--- config.mk ---
export PLATFORM = ihp-sg13g2
export DESIGN_NAME = seq_det_event_logger_flat
export DESIGN_NICKNAME = d
export VERILOG_FILES = /design/src/rtl/seq_det_event_logger_if.sv /design/src/rtl/seq_det_event_logger.sv /design/src/flat_wrapper.sv
export SDC_FILE = /design/constraint.sdc
export NUM_CORES = 1
export LEC_CHECK = 0
export BUFFER_PORTS_ARGS = -buffer_cell sg13g2_buf_2
export CAP_MARGIN = 40
export CELL_PAD_IN_SITES_DETAIL_PLACEMENT = 0
export CELL_PAD_IN_SITES_GLOBAL_PLACEMENT = 2
export CORE_MARGIN = 25
export CORE_UTILIZATION = 40
export DETAILED_ROUTE_END_ITERATION = 12
export HOLD_SLACK_MARGIN = 0.15
export PLACE_DENSITY_LB_ADDON = 0.1
export SLEW_MARGIN = 20
export SYNTH_ARGS = -nofsm -noshare
export SYNTH_HDL_FRONTEND = slang
export SYNTH_SLANG_ARGS = --single-unit
--- constraint.sdc ---
create_clock -name clk -period 1.33 [get_ports clk]
set_input_delay 0.0665 -clock clk [delete_from_list [all_inputs] [get_ports clk]]
set_output_delay 0.0665 -clock clk [all_outputs]
set_load 0.02 [all_outputs]
--- src/rtl/seq_det_event_logger_if.sv ---
// Event stream between the logger and its consumer: valid/ready handshake
// carrying the bit index of each detected match.
interface seq_det_event_logger_if #(
    parameter int IDX_W = 16
) ();

    logic             evt_valid;
    logic             evt_ready;
    logic [IDX_W-1:0] evt_idx;

    // Logger side: presents events, observes the consumer's ready.
    modport master (
        output evt_valid,
        output evt_idx,
        input  evt_ready
    );

    // Consumer side: observes events, drives ready.
    modport slave (
        input  evt_valid,
        input  evt_idx,
        output evt_ready
    );

endinterface

--- src/rtl/seq_det_event_logger.sv ---
// seq_det_event_logger: runs beside the 1011 sequence detector, numbers every
// qualified serial bit, queues the index of each match-completing bit in a
// small first-word fall-through FIFO, keeps a saturating match total and
// flags any event lost to a full FIFO.
module seq_det_event_logger #(
    parameter int IDX_W = 16,
    parameter int DEPTH = 4,
    parameter int CNT_W = 8
) (
    input  logic                     clk,
    input  logic                     rst,
    input  logic                     bit_vld,
    input  logic                     match,
    input  logic                     clr,
    seq_det_event_logger_if.master   evt,
    output logic [CNT_W-1:0]         match_cnt,
    output logic                     overflow,
    output logic [$clog2(DEPTH):0]   fifo_level
);

    localparam int AW = $clog2(DEPTH);
    localparam int PW = AW + 1;
    localparam logic [CNT_W-1:0] CNT_MAX = '1;

    logic [IDX_W-1:0] bit_idx;
    logic [IDX_W-1:0] mem [DEPTH];
    logic [PW-1:0]    wr_ptr;
    logic [PW-1:0]    rd_ptr;
    logic [PW-1:0]    level;
    logic             empty;
    logic             full;
    logic             push;
    logic             pop;
    logic             push_ok;

    // The extra pointer bit separates full (level == DEPTH) from empty.
    assign level   = wr_ptr - rd_ptr;
    assign empty   = (wr_ptr == rd_ptr);
    assign full    = (level == PW'(DEPTH));

    // match is only meaningful alongside a qualified bit.
    assign push    = bit_vld & match;
    // Pop depends on the registered empty flag, so a push into an empty FIFO
    // is never bypassed to the output in the same cycle.
    assign pop     = ~empty & evt.evt_ready;
    // When full, a push is accepted only if the head leaves on the same edge.
    assign push_ok = push & (~full | pop);

    assign fifo_level    = level;
    assign evt.evt_valid = ~empty;
    assign evt.evt_idx   = empty ? '0 : mem[rd_ptr[AW-1:0]];

    // Bit index, FIFO pointers, saturating match count and sticky overflow;
    // clr wins over every other update in the same cycle.
    always_ff @(posedge clk or negedge rst) begin
        // NOTE: state registers use non-blocking assignments so every update
        // in this block sees the pre-edge values of the others.
        if (!rst) begin
            bit_idx   <= '0;
            wr_ptr    <= '0;
            rd_ptr    <= '0;
            match_cnt <= '0;
            overflow  <= 1'b0;
        end else if (clr) begin
            bit_idx   <= '0;
            wr_ptr    <= '0;
            rd_ptr    <= '0;
            match_cnt <= '0;
            overflow  <= 1'b0;
        end else begin
            if (bit_vld) begin
                bit_idx <= bit_idx + IDX_W'(1);
            end
            if (push_ok) begin
                wr_ptr <= wr_ptr + PW'(1);
            end
            if (pop) begin
                rd_ptr <= rd_ptr + PW'(1);
            end
            if (push && (match_cnt != CNT_MAX)) begin
                match_cnt <= match_cnt + CNT_W'(1);
            end
            if (push && !push_ok) begin
                overflow <= 1'b1;
            end
        end
    end

    // Event storage: captures the pre-increment bit index on an accepted push.
    always_ff @(posedge clk) begin
        // NOTE: the array has no reset; an entry is only ever read after it has
        // been written, and evt_idx is forced to 0 while the FIFO is empty.
        if (push_ok && !clr) begin
            mem[wr_ptr[AW-1:0]] <= bit_idx;
        end
    end

endmodule

--- src/flat_wrapper.sv ---
// flat-port wrapper written by rule: the top's interface ports become plain ports
module seq_det_event_logger_flat 
#(
    parameter int IDX_W = 16,
    parameter int DEPTH = 4,
    parameter int CNT_W = 8
)
  (clk, rst, bit_vld, match, clr, match_cnt, overflow, fifo_level, evt_evt_valid, evt_evt_idx, evt_evt_ready);
  seq_det_event_logger_if #(.IDX_W(IDX_W)) evt_i ();
  input  logic clk;
  input  logic rst;
  input  logic bit_vld;
  input  logic match;
  input  logic clr;
  output logic [CNT_W-1:0] match_cnt;
  output logic overflow;
  output logic [$clog2(DEPTH):0] fifo_level;
  output wire logic [$bits(evt_i.evt_valid)-1:0] evt_evt_valid;
  output wire logic [$bits(evt_i.evt_idx)-1:0] evt_evt_idx;
  input wire logic [$bits(evt_i.evt_ready)-1:0] evt_evt_ready;
  assign evt_evt_valid = evt_i.evt_valid;
  assign evt_evt_idx = evt_i.evt_idx;
  assign evt_i.evt_ready = evt_evt_ready;
  seq_det_event_logger #(.IDX_W(IDX_W), .DEPTH(DEPTH), .CNT_W(CNT_W)) u_core (.clk(clk), .rst(rst), .bit_vld(bit_vld), .match(match), .clr(clr), .evt(evt_i), .match_cnt(match_cnt), .overflow(overflow), .fifo_level(fifo_level));
endmodule
==> qor.csv, run 1 <==
stage;metric;value;unit
status;status;complete, but fails checks;
status;violations;fanout limit;
clock_network;cts_made_buffers;17;
synthesis;yosysTopAreaCell;dfrbpq_1;
sta;max_clock_freq;767.1;MHz
drt;routed.top_layer;Metal5;
global_routing;grt_pass1_wl;21.61;mm
global_routing;antenna_found_initial;0;
synthesis;syn_avg_cell_area;22.91;um^2
layout;stdcell_count;507;
clock_network;clk_path_buf_depth;2;
sta;fin_tns_setup;0;ns
placement;place_ws;0.08055;ns
sta;layout_setup_ws;0.02646;ns
drt;dr_total_vias;2880;
placement;port_buffers;34;
sta;worst_pin_slew;0.3005;ns
min_path;hp-start;clr;
layout;num-nets-final;514;
global_routing;grt_usage;5.009;%
synthesis;seq_area_frac_synth;54.47;%
layout;multiInputGateArea;3291;um^2
floorplanning;die_h;196.2;um
sta;hold_viol;0;
clock_network;cts_sinks;95;
power_and_ir_drop;powerDensity;688.6;nW/um^2
setup_path;required;1.26;ns
clock_network;clk_pin_slew_worst_paths;0.03;ns
floorplanning;fp.dieW;196.2;um
drt;viasPerCell;5.680;
floorplanning;n_tap_cell;0;
drt;drc;0;
floorplanning;rows;38;
synthesis;synth.distinct_cells;32;
synthesis;syn-instance-count;373;
global_routing;first_global_vias;3234;
sta;fin_skew;0.01858;ns
setup_path;cp-start-kind;flip-flop;
sta;finalWorstPathRequiredPeriod;1.304;ns
sta;slew_violations;0;
drt;wl_metal2;7.061;mm
setup_path;crit_start;u_core.rd_ptr[1];
floorplanning;start_util;40.90;%
power_and_ir_drop;ir_worst_vdd;5442;uV
floorplanning;core;20890;um^2
sta;min_period_over_period;98.01;%
placement;dp.cells;481;
setup_path;critPathArrivalTime;1.24;ns
sta;rsz0062_at_grt;true;
sta;setup_viol;0;
setup_path;reg2reg_from;u_core.rd_ptr[0];
power_and_ir_drop;report.power.total;7070;uW
sta;max_slew_margin;88.01;%
global_routing;overflow;0;
drt;wl_per_cell;27.01;um
placement;dp_hpwl;10.38;mm
synthesis;synth_seq_cells;95;
drt;first_iter_violations;111;
drt;ant_nets;0;
layout;final_util;49.15;%
layout;layout_common_cells;dfrbpq_1, mux2_1, tiehi;
layout;fillers;1176;
layout;final_common_cell;dfrbpq_1;
drt;wl;13.69;mm
synthesis;yosysWarnings;1;
layout;seqCellArea;4658;um^2
synthesis;synth_top_area_share;54.47;%
synthesis;synth_area_leaders;dfrbpq_1, mux2_1, mux4_1;
sta;drv_fanout;1;
drt;dr_wl_metal3;6.581;mm
global_routing;grt_max_degree;17;
floorplanning;die_area;38470;um^2
placement;place.gp.congestion;0.4839;
setup_path;worstPathMaxFanout;7;
setup_path;endpoint_kind;output pin;
layout;drive_above_1_share;16.37;%
clock_network;root_buffer;buf_8;
layout;insertedDiodeCount;0;
clock_network;cts_tree;done;
setup_path;worst-setup-path-type;flip-flop to output pin;
clock_network;cts-htree-levels;4;
floorplanning;io_pins;35;
power_and_ir_drop;static-leakage-power;0.7325;uW
drt;wl_metal4;47;um
job;maxCapViolations;0;
clock_network;clk_latency;0.30;ns
drt;drtPass1Iterations;4;
layout;syn2layout_area_growth;20.17;%
synthesis;synthesis.area;8544;um^2
min_path;holdCritPathClass;primary input to flip-flop;
-- sequential cells by signal, summed over array words and instances, names as in the netlist --
| register | flops |
|---|---|
| u_core.match_cnt | 8 |
| u_core.bit_idx | 16 |
| u_core.overflow | 1 |
| u_core.wr_ptr | 3 |
| u_core.rd_ptr | 3 |
| u_core.mem | 64 |
-- per-layer routing --
layer,up-vias,GRT usage (%)
Metal4,2,0
Metal3,18,8.897
Metal1,1589,-
Metal2,1271,11.36
Metal5,-,0
-- Yosys cell counts --
| cell type | n |
|---|---|
| nor2_1 | 28 |
| tiehi | 1 |
| xor2_1 | 5 |
| nand2b_1 | 3 |
| nor3_1 | 8 |
| or3_2 | 2 |
| buf_2 | 6 |
| buf_1 | 17 |
| nand2_1 | 11 |
| mux2_2 | 6 |
| nor4_2 | 1 |
| or3_1 | 3 |
| and4_1 | 1 |
| nand3_1 | 7 |
| nor2b_1 | 7 |
| xnor2_1 | 13 |
| o21ai_1 | 8 |
| or4_1 | 2 |
| a21oi_1 | 11 |
| mux2_1 | 64 |
| buf_8 | 3 |
| buf_16 | 3 |
| a21o_1 | 1 |
| and3_1 | 1 |
| inv_1 | 9 |
| nand4_1 | 8 |
| buf_4 | 11 |
| dfrbpq_1 | 95 |
| mux4_1 | 16 |
| nand3b_1 | 1 |
| and2_1 | 17 |
| nor4_1 | 4 |
-- power by group --
group          total (uW)  internal (uW)  switching, uW
combinational         485            274            212
sequential           3940           3920           17.2
clock                2640           1800            842
-- worst max-delay path, cell delays in order (launching register included) --
cell and delay, ns:
dfrbpq_2 0.19, xor2_1 0.11, buf_2 0.09, or3_2 0.26, buf_8 0.12, and2_2 0.09, buf_8 0.08
-- cell families (layout without fill, tap and decap cells) --
family                    Yosys count  in the layout  share of synthesized area [%]
AOI/OAI and AO/OA                  20             20                          2.166
other                               1             64                        0.08494
DFF                                95             95                          54.47
and+or+nand+nor                   104            104                          11.15
muxes                              86             86                          22.13
xor gates and xnor gates           18             18                          3.058
buffers and inverters              49            120                          6.944
-- metrics by stage --
stage,hold slack [ns],instance area (um^2)
2_1_floorplan,0.1635,9001
3_3_place_gp,0.2147,9253
3_5_place_dp,0.2131,9253
4_1_cts,0.2759,10160
5_1_grt,0.3190,10270
6_report,0.2784,10270
-- path summary, 6_finish.rpt --
kind | to | slack (ns) | depth (start not counted)
hold reg to reg | u_core.overflow | 0.30 | 2
min in group asynchronous | u_core.match_cnt[2] | 0.37 | 2
max in group asynchronous | u_core.bit_idx[3] | 0.59 | 4
setup / recovery | evt_evt_idx[8] | 0.03 | 6
hold / removal | u_core.wr_ptr[0] | 0.28 | 3
setup reg to reg | u_core.mem[1][2] | 0.10 | 7
-- repair_timing --
action / 4_1_cts / 5_1_grt
resized for setup: 13 / 12
endpoints found under the setup margin: 17 / 43
hold buffers: 5 / 0
pin swaps: 3 / 4
endpoints found under the hold margin: 23 / 0
setup buffers: 3 / 2
-- area by class of cell --
cell class              count  area share (%)
repair buffers             93           10.23
multi-input cells         228           32.06
flip-flops and latches     95           45.36
inverters                   9          0.4771
clock buffers              17           7.298
clock inverters             1         0.05301
tie cells                  64           4.524
No activity file was read; power rests on OpenSTA's default activity.
==> inputs of run 2 (changes only) <==
--- a/config.mk
+++ b/config.mk
@@ -5,12 +5,13 @@
 export SDC_FILE = /design/constraint.sdc
 export NUM_CORES = 1
 export LEC_CHECK = 0
+export ABC_AREA = 1
 export BUFFER_PORTS_ARGS = -buffer_cell sg13g2_buf_2
 export CAP_MARGIN = 40
 export CELL_PAD_IN_SITES_DETAIL_PLACEMENT = 0
 export CELL_PAD_IN_SITES_GLOBAL_PLACEMENT = 2
 export CORE_MARGIN = 25
-export CORE_UTILIZATION = 40
+export CORE_UTILIZATION = 36
 export DETAILED_ROUTE_END_ITERATION = 12
 export HOLD_SLACK_MARGIN = 0.15
 export PLACE_DENSITY_LB_ADDON = 0.1
==> run 2 against run 1 <==
Compared with the run above: the flow still finishes with violations (fanout limit); cell area increased by 5.6%; clock power hardly changed; non-clock buffer count rose by 29; total power hardly changed; sequential power about the same; critical path depth increased by 2; first-iteration DRC count is 22% higher; cell count increased by 36%; global-route usage increased by 0.30 points; critical endpoint is now u_core.bit_idx[15]; largest cell class unchanged; highest routed layer is now Metal4.
==> qor.csv, run 2 <==
stage;metric;value;unit
drt;first_iter_violations;135;
synthesis;seq_area_frac_synth;55.33;%
sta;finalWorstPathRequiredPeriod;1.310;ns
clock_network;root_buffer;buf_8;
setup_path;cp-start-kind;flip-flop;
status;status;complete, but fails checks;
setup_path;worstPathMaxFanout;5;
floorplanning;io_pins;35;
sta;worst_pin_slew;0.2351;ns
power_and_ir_drop;powerDensity;652.0;nW/um^2
floorplanning;die_h;202.9;um
synthesis;synth_mux_area_share;3.451;%
global_routing;overflow;0;
sta;fin_skew;0.002443;ns
layout;num-nets-final;695;
drt;drtPass1Iterations;4;
global_routing;antenna_found_initial;0;
power_and_ir_drop;ir_worst_vdd;13040;uV
drt;dr_total_vias;3670;
synthesis;synth_commonest_cells;dfrbpq_1, o21ai_1, nand2_1, inv_1, nor2_1;
drt;wl;15.63;mm
global_routing;first_global_vias;3917;
floorplanning;core;23010;um^2
sta;hold_viol;0;
global_routing;grt_pass1_wl;24.90;mm
power_and_ir_drop;report.power.total;7072;uW
synthesis;yosysTopAreaCell;dfrbpq_1;
synthesis;yosysMostFrequentCell;dfrbpq_1;
layout;syn2layout_area_growth;28.95;%
power_and_ir_drop;static-leakage-power;0.8225;uW
clock_network;cts_tree;done;
setup_path;r2r_setup_slack;0.02;ns
synthesis;synthFlopType;dfrbpq_1;
placement;dp_hpwl;11.77;mm
floorplanning;n_tap_cell;0;
global_routing;use_metal3;9.222;%
synthesis;syn_avg_cell_area;16.36;um^2
sta;fin_tns_setup;0;ns
sta;max_slew_margin;90.63;%
global_routing;metal4_usage;0;%
synthesis;syn-instance-count;514;
sta;min_period_over_period;98.51;%
drt;ant_nets;0;
clock_network;clk_path_buf_depth;2;
floorplanning;die_area;41150;um^2
sta;setup_viol;0;
sta;layout_setup_ws;0.01988;ns
synthesis;synthXorXnorAreaFrac;0.8628;%
synthesis;yosys.area_share.simple;18.14;%
setup_path;worst-setup-path-type;flip-flop to flip-flop;
layout;insertedDiodeCount;0;
global_routing;grt_use_metal2;12.29;%
status;violations;fanout limit;
synthesis;synth.distinct_cells;27;
layout;final_common_cell;dfrbpq_1;
drt;wl_per_cell;22.72;um
clock_network;cts_sinks;95;
synthesis;synth_comb_area_leader;simple AND/OR/NAND/NOR gates;
floorplanning;start_util;36.56;%
layout;design_area;10850;um^2
setup_path;critPathArrivalTime;1.50;ns
sta;drv_fanout;1;
synthesis;yosysWarnings;1;
floorplanning;rows;40;
job;maxCapViolations;0;
layout;layout_common_cells;dfrbpq_1, o21ai_1, nand2_1;
synthesis;synth_seq_cells;95;
placement;place_area;9391;um^2
sta;slew_violations;0;
synthesis;synth_top_area_share;55.33;%
global_routing;top_usage_layer;Metal2;
setup_path;endpoint_kind;flip-flop;
sta;hold_ws;0.2854;ns
placement;place_ws;0.01557;ns
floorplanning;fp.dieW;202.9;um
global_routing;grt_usage;5.306;%
global_routing;grt_max_degree;17;
drt;viasPerCell;5.334;
sta;rsz0062_at_grt;true;
placement;port_buffers;34;
clock_network;cts-htree-levels;4;
layout;largest_reg_flops;64;
clock_network;clk_pin_slew_worst_paths;0.03;ns
layout;drive_above_1_share;18.60;%
clock_network;clk_latency;0.30;ns
placement;place.gp.congestion;0.4908;
synthesis;synthesis.area;8412;um^2
sta;max_clock_freq;763.3;MHz
setup_path;required;1.52;ns
synthesis;synth_area_leaders;dfrbpq_1, o21ai_1, nand2_1;
clock_network;cts_made_buffers;17;
min_path;holdCritPathClass;flip-flop to flip-flop;
synthesis;synth_compound_area_share;13.37;%
drt;drc;0;
## run 2: changes by cell type in the layout (fill, tap and decap cells not counted), moves of 17 or more
cell / previous run / this run
o21ai_1: 8 / 86
nand2_1: 11 / 84
mux2_1: 64 / 16
inv_1: 10 / 53
a21oi_1: 11 / 31
nor2_1: 28 / 45
## run 2: power by group
group	switching (uW)	internal [uW]
Combinational	247	236
Sequential	15.0	3920
Clock	852	1800
Total	1110	5960
## run 2: cell type report
type / count / area (um^2)
clock buffer: 17 / 749.3
clock inverter: 1 / 5.443
fill: 1382 / 12160
inverter: 57 / 333.9
multi-input combinational: 332 / 3066
sequential: 95 / 4659
tie: 64 / 464.5
timing repair buffer: 122 / 1568
## run 2: worst paths after layout
kind	start	end	depth (start not counted)
setup / recovery	u_core.bit_idx[2]	u_core.bit_idx[15]	8
setup reg to reg	u_core.bit_idx[2]	u_core.bit_idx[15]	8
hold reg to reg	u_core.mem[0][10]	u_core.mem[0][10]	2
hold / removal	u_core.mem[0][10]	u_core.mem[0][10]	2
min in group asynchronous	rst	u_core.bit_idx[15]	2
max in group asynchronous	rst	u_core.match_cnt[5]	3
## run 2: critical path, stage by stage (launching register included)
cell	delay, ns
dfrbpq_2	0.21
inv_8	0.03
nor3_2	0.11
nand4_1	0.16
nor3_2	0.11
nand3_1	0.16
nor4_2	0.22
nand3_1	0.11
nor2b_1	0.09
## run 2: per-layer routing
metal | routed length (um) | vias to the layer above
Metal1 | - | 2040
Metal2 | 8210 | 1616
Metal3 | 7385 | 14
Metal4 | 39 | 0
Metal5 | 0 | -
## run 2: logic make-up (layout without fill, tap and decap cells)
group                  after synthesis  count (layout)
other                                1              64
flip-flops                          95              95
buffers and inverters               86             197
multiplexers                        16              16
XOR/XNOR                             5               5
AO/OA/AOI/OAI                      124             124
AND/OR/NAND/NOR                    187             187
## run 2: timing repair
action	in CTS	in global routing
hold endpoints to repair	22	0
hold buffers	7	0
endpoints found under the setup margin	17	88
setup buffers	1	12
pin swaps	0	7
resized for setup	22	55
## run 2: per-stage QoR
stage | cells | utilization, %
2_1_floorplan | 577 | -
3_3_place_gp | 651 | 40.82
3_5_place_dp | 651 | 40.82
4_1_cts | 676 | 45.03
5_1_grt | 688 | 47.15
6_report | 688 | 47.15
==> inputs of run 3 (changes only) <==
==> constraint.sdc (replaced) <==
create_clock -name clk -period 1.33 [get_ports clk]
set_input_delay 0.3325 -clock clk [delete_from_list [all_inputs] [get_ports clk]]
set_output_delay 0.3325 -clock clk [all_outputs]
set_load 0.02 [all_outputs]
==> run 3 against run 2 <==
Compared with the run above: combinational power grew 17%; largest power group unchanged; die area did not move; sequential cell count is the same; largest cell class unchanged; the run ends with fanout limit, setup timing unresolved; maximum frequency is 17% lower; sequential share of layout area decreased by 2.7 points; worst hold slack lost 0.065 ns; highest routed layer unchanged.
==> qor.csv, run 3 (synthesis gave the netlist of run 2 again) <==
stage;metric;value;unit
sta;max_slew_margin;90.69;%
placement;place_ws;-0.03551;ns
layout;fillers;1334;
layout;drive_above_1_share;23.39;%
sta;layout_setup_ws;-0.2400;ns
sta;hold_viol;0;
global_routing;grt_usage;5.424;%
floorplanning;die_h;202.9;um
drt;wl_per_cell;23.38;um
sta;rsz0062_at_grt;true;
drt;drc;0;
floorplanning;die_area;41150;um^2
floorplanning;core;23010;um^2
power_and_ir_drop;powerDensity;618.9;nW/um^2
status;status;complete, but fails checks;
min_path;holdPathStages;2;
placement;port_buffers;34;
floorplanning;rows;40;
sta;finalWorstPathRequiredPeriod;1.570;ns
global_routing;grt_pass1_wl;25.28;mm
sta;min_period_over_period;118.0;%
sta;max_clock_freq;637.0;MHz
clock_network;cts_tree;done;
placement;dp_hpwl;12.05;mm
setup_path;critPathArrivalTime;1.24;ns
floorplanning;n_tap_cell;0;
setup_path;reg2reg_depth;12;
setup_path;cp-start-kind;flip-flop;
clock_network;root_buffer;buf_8;
setup_path;worstPathMaxFanout;8;
layout;insertedDiodeCount;0;
clock_network;cts-htree-levels;4;
global_routing;overflow;0;
placement;place.gp.congestion;0.4884;
clock_network;clk_pin_slew_worst_paths;0.03;ns
sta;fin_skew;0.003947;ns
clock_network;cts_made_buffers;17;
min_path;hp-start;clr;
layout;final_common_cell;dfrbpq_1;
sta;setup_viol;22;
setup_path;reg2reg_from;u_core.rd_ptr[1];
drt;drtPass1Iterations;4;
setup_path;worst-setup-path-type;flip-flop to output pin;
clock_network;hold_buffers;0;
power_and_ir_drop;report.power.total;7169;uW
sta;hold_ws;0.2206;ns
sta;drv_fanout;1;
min_path;holdCritPathClass;primary input to flip-flop;
sta;worst_pin_slew;0.2335;ns
global_routing;first_global_vias;3979;
layout;syn2layout_area_growth;37.70;%
layout;largest_reg_flops;64;
floorplanning;fp.dieW;202.9;um
global_routing;grt_max_degree;17;
sta;slew_violations;0;
power_and_ir_drop;static-leakage-power;0.7962;uW
setup_path;required;1.00;ns
drt;first_iter_violations;130;
clock_network;cts_sinks;95;
min_path;hold-path-endpoint;u_core.overflow;
layout;layout_common_cells;dfrbpq_1, o21ai_1, nand2_1;
setup_path;endpoint_kind;output pin;
global_routing;antenna_found_initial;0;
power_and_ir_drop;ir_worst_vdd;7659;uV
drt;viasPerCell;5.349;
job;maxCapViolations;0;
clock_network;clk_path_buf_depth;2;
clock_network;clk_latency;0.30;ns
setup_path;reg2reg_to;u_core.mem[1][10];
drt;ant_nets;0;
layout;num-nets-final;704;
status;violations;fanout limit, setup timing;
setup_path;r2r_setup_slack;-0.01;ns
drt;wl;16.29;mm
floorplanning;io_pins;35;
drt;dr_total_vias;3728;
floorplanning;start_util;36.56;%
run 3: timing repair:
item,in CTS,in global routing
setup buffers,4,19
pin swaps,14,12
resized for setup,46,68
cloned,0,0
setup endpoints to repair,19,81
run 3: cell type report:
class	instances	area, um^2	area share (%)
clock buffers	17	749.3	6.469
clock inverters	1	5.443	0.04699
inverters	57	353.8	3.055
multi-input cells	332	3181	27.46
flip-flops and latches	95	4663	40.26
tie cells	64	464.5	4.010
repair buffers	131	2166	18.70
run 3: how the worst max path moves through the flow:
stage | end | depth (start not counted) | startpoint
floorplan | evt_evt_idx[10] | 7 | u_core.rd_ptr[0]
global placement | evt_evt_idx[9] | 7 | u_core.rd_ptr[0]
detailed placement | evt_evt_idx[9] | 7 | u_core.rd_ptr[0]
CTS | evt_evt_idx[9] | 7 | u_core.rd_ptr[1]
global route | evt_evt_idx[9] | 7 | u_core.wr_ptr[1]
finish | evt_evt_idx[9] | 7 | u_core.rd_ptr[1]
run 3: per-layer routing:
layer	track usage (%)	routed length [um]	vias up
Metal1	-	-	2055
Metal2	12.53	8703	1659
Metal3	9.462	7554	14
Metal4	0	35	0
Metal5	0	0	-
run 3: critical path: stages, from the launching register on:
cell and delay, ns:
dfrbpq_2 0.19, xnor2_1 0.11, nor2b_2 0.15, nor2b_2 0.15, buf_8 0.12, buf_16 0.09, nor2_2 0.04, buf_8 0.08
run 3: power breakdown:
part,total (uW),switching (uW),internal (uW)
clock network,2660,861,1800
registers,3940,16.5,3920
logic,567,282,285
total,7170,1160,6010
run 3: through the flow:
| stage | area, um^2 | instances | util (%) | setup TNS (ns) |
|---|---|---|---|---|
| final | 11580 | 697 | 50.35 | -4.084 |
| after global routing | 11580 | 697 | 50.35 | -7.669 |
| after CTS | 10890 | 681 | 47.33 | -3.796 |
| after detailed placement | 9780 | 659 | 42.51 | -0.2166 |
| after global placement | 9780 | 659 | 42.51 | -0.008213 |
| after floorplan | 8871 | 577 | - | -0.05242 |
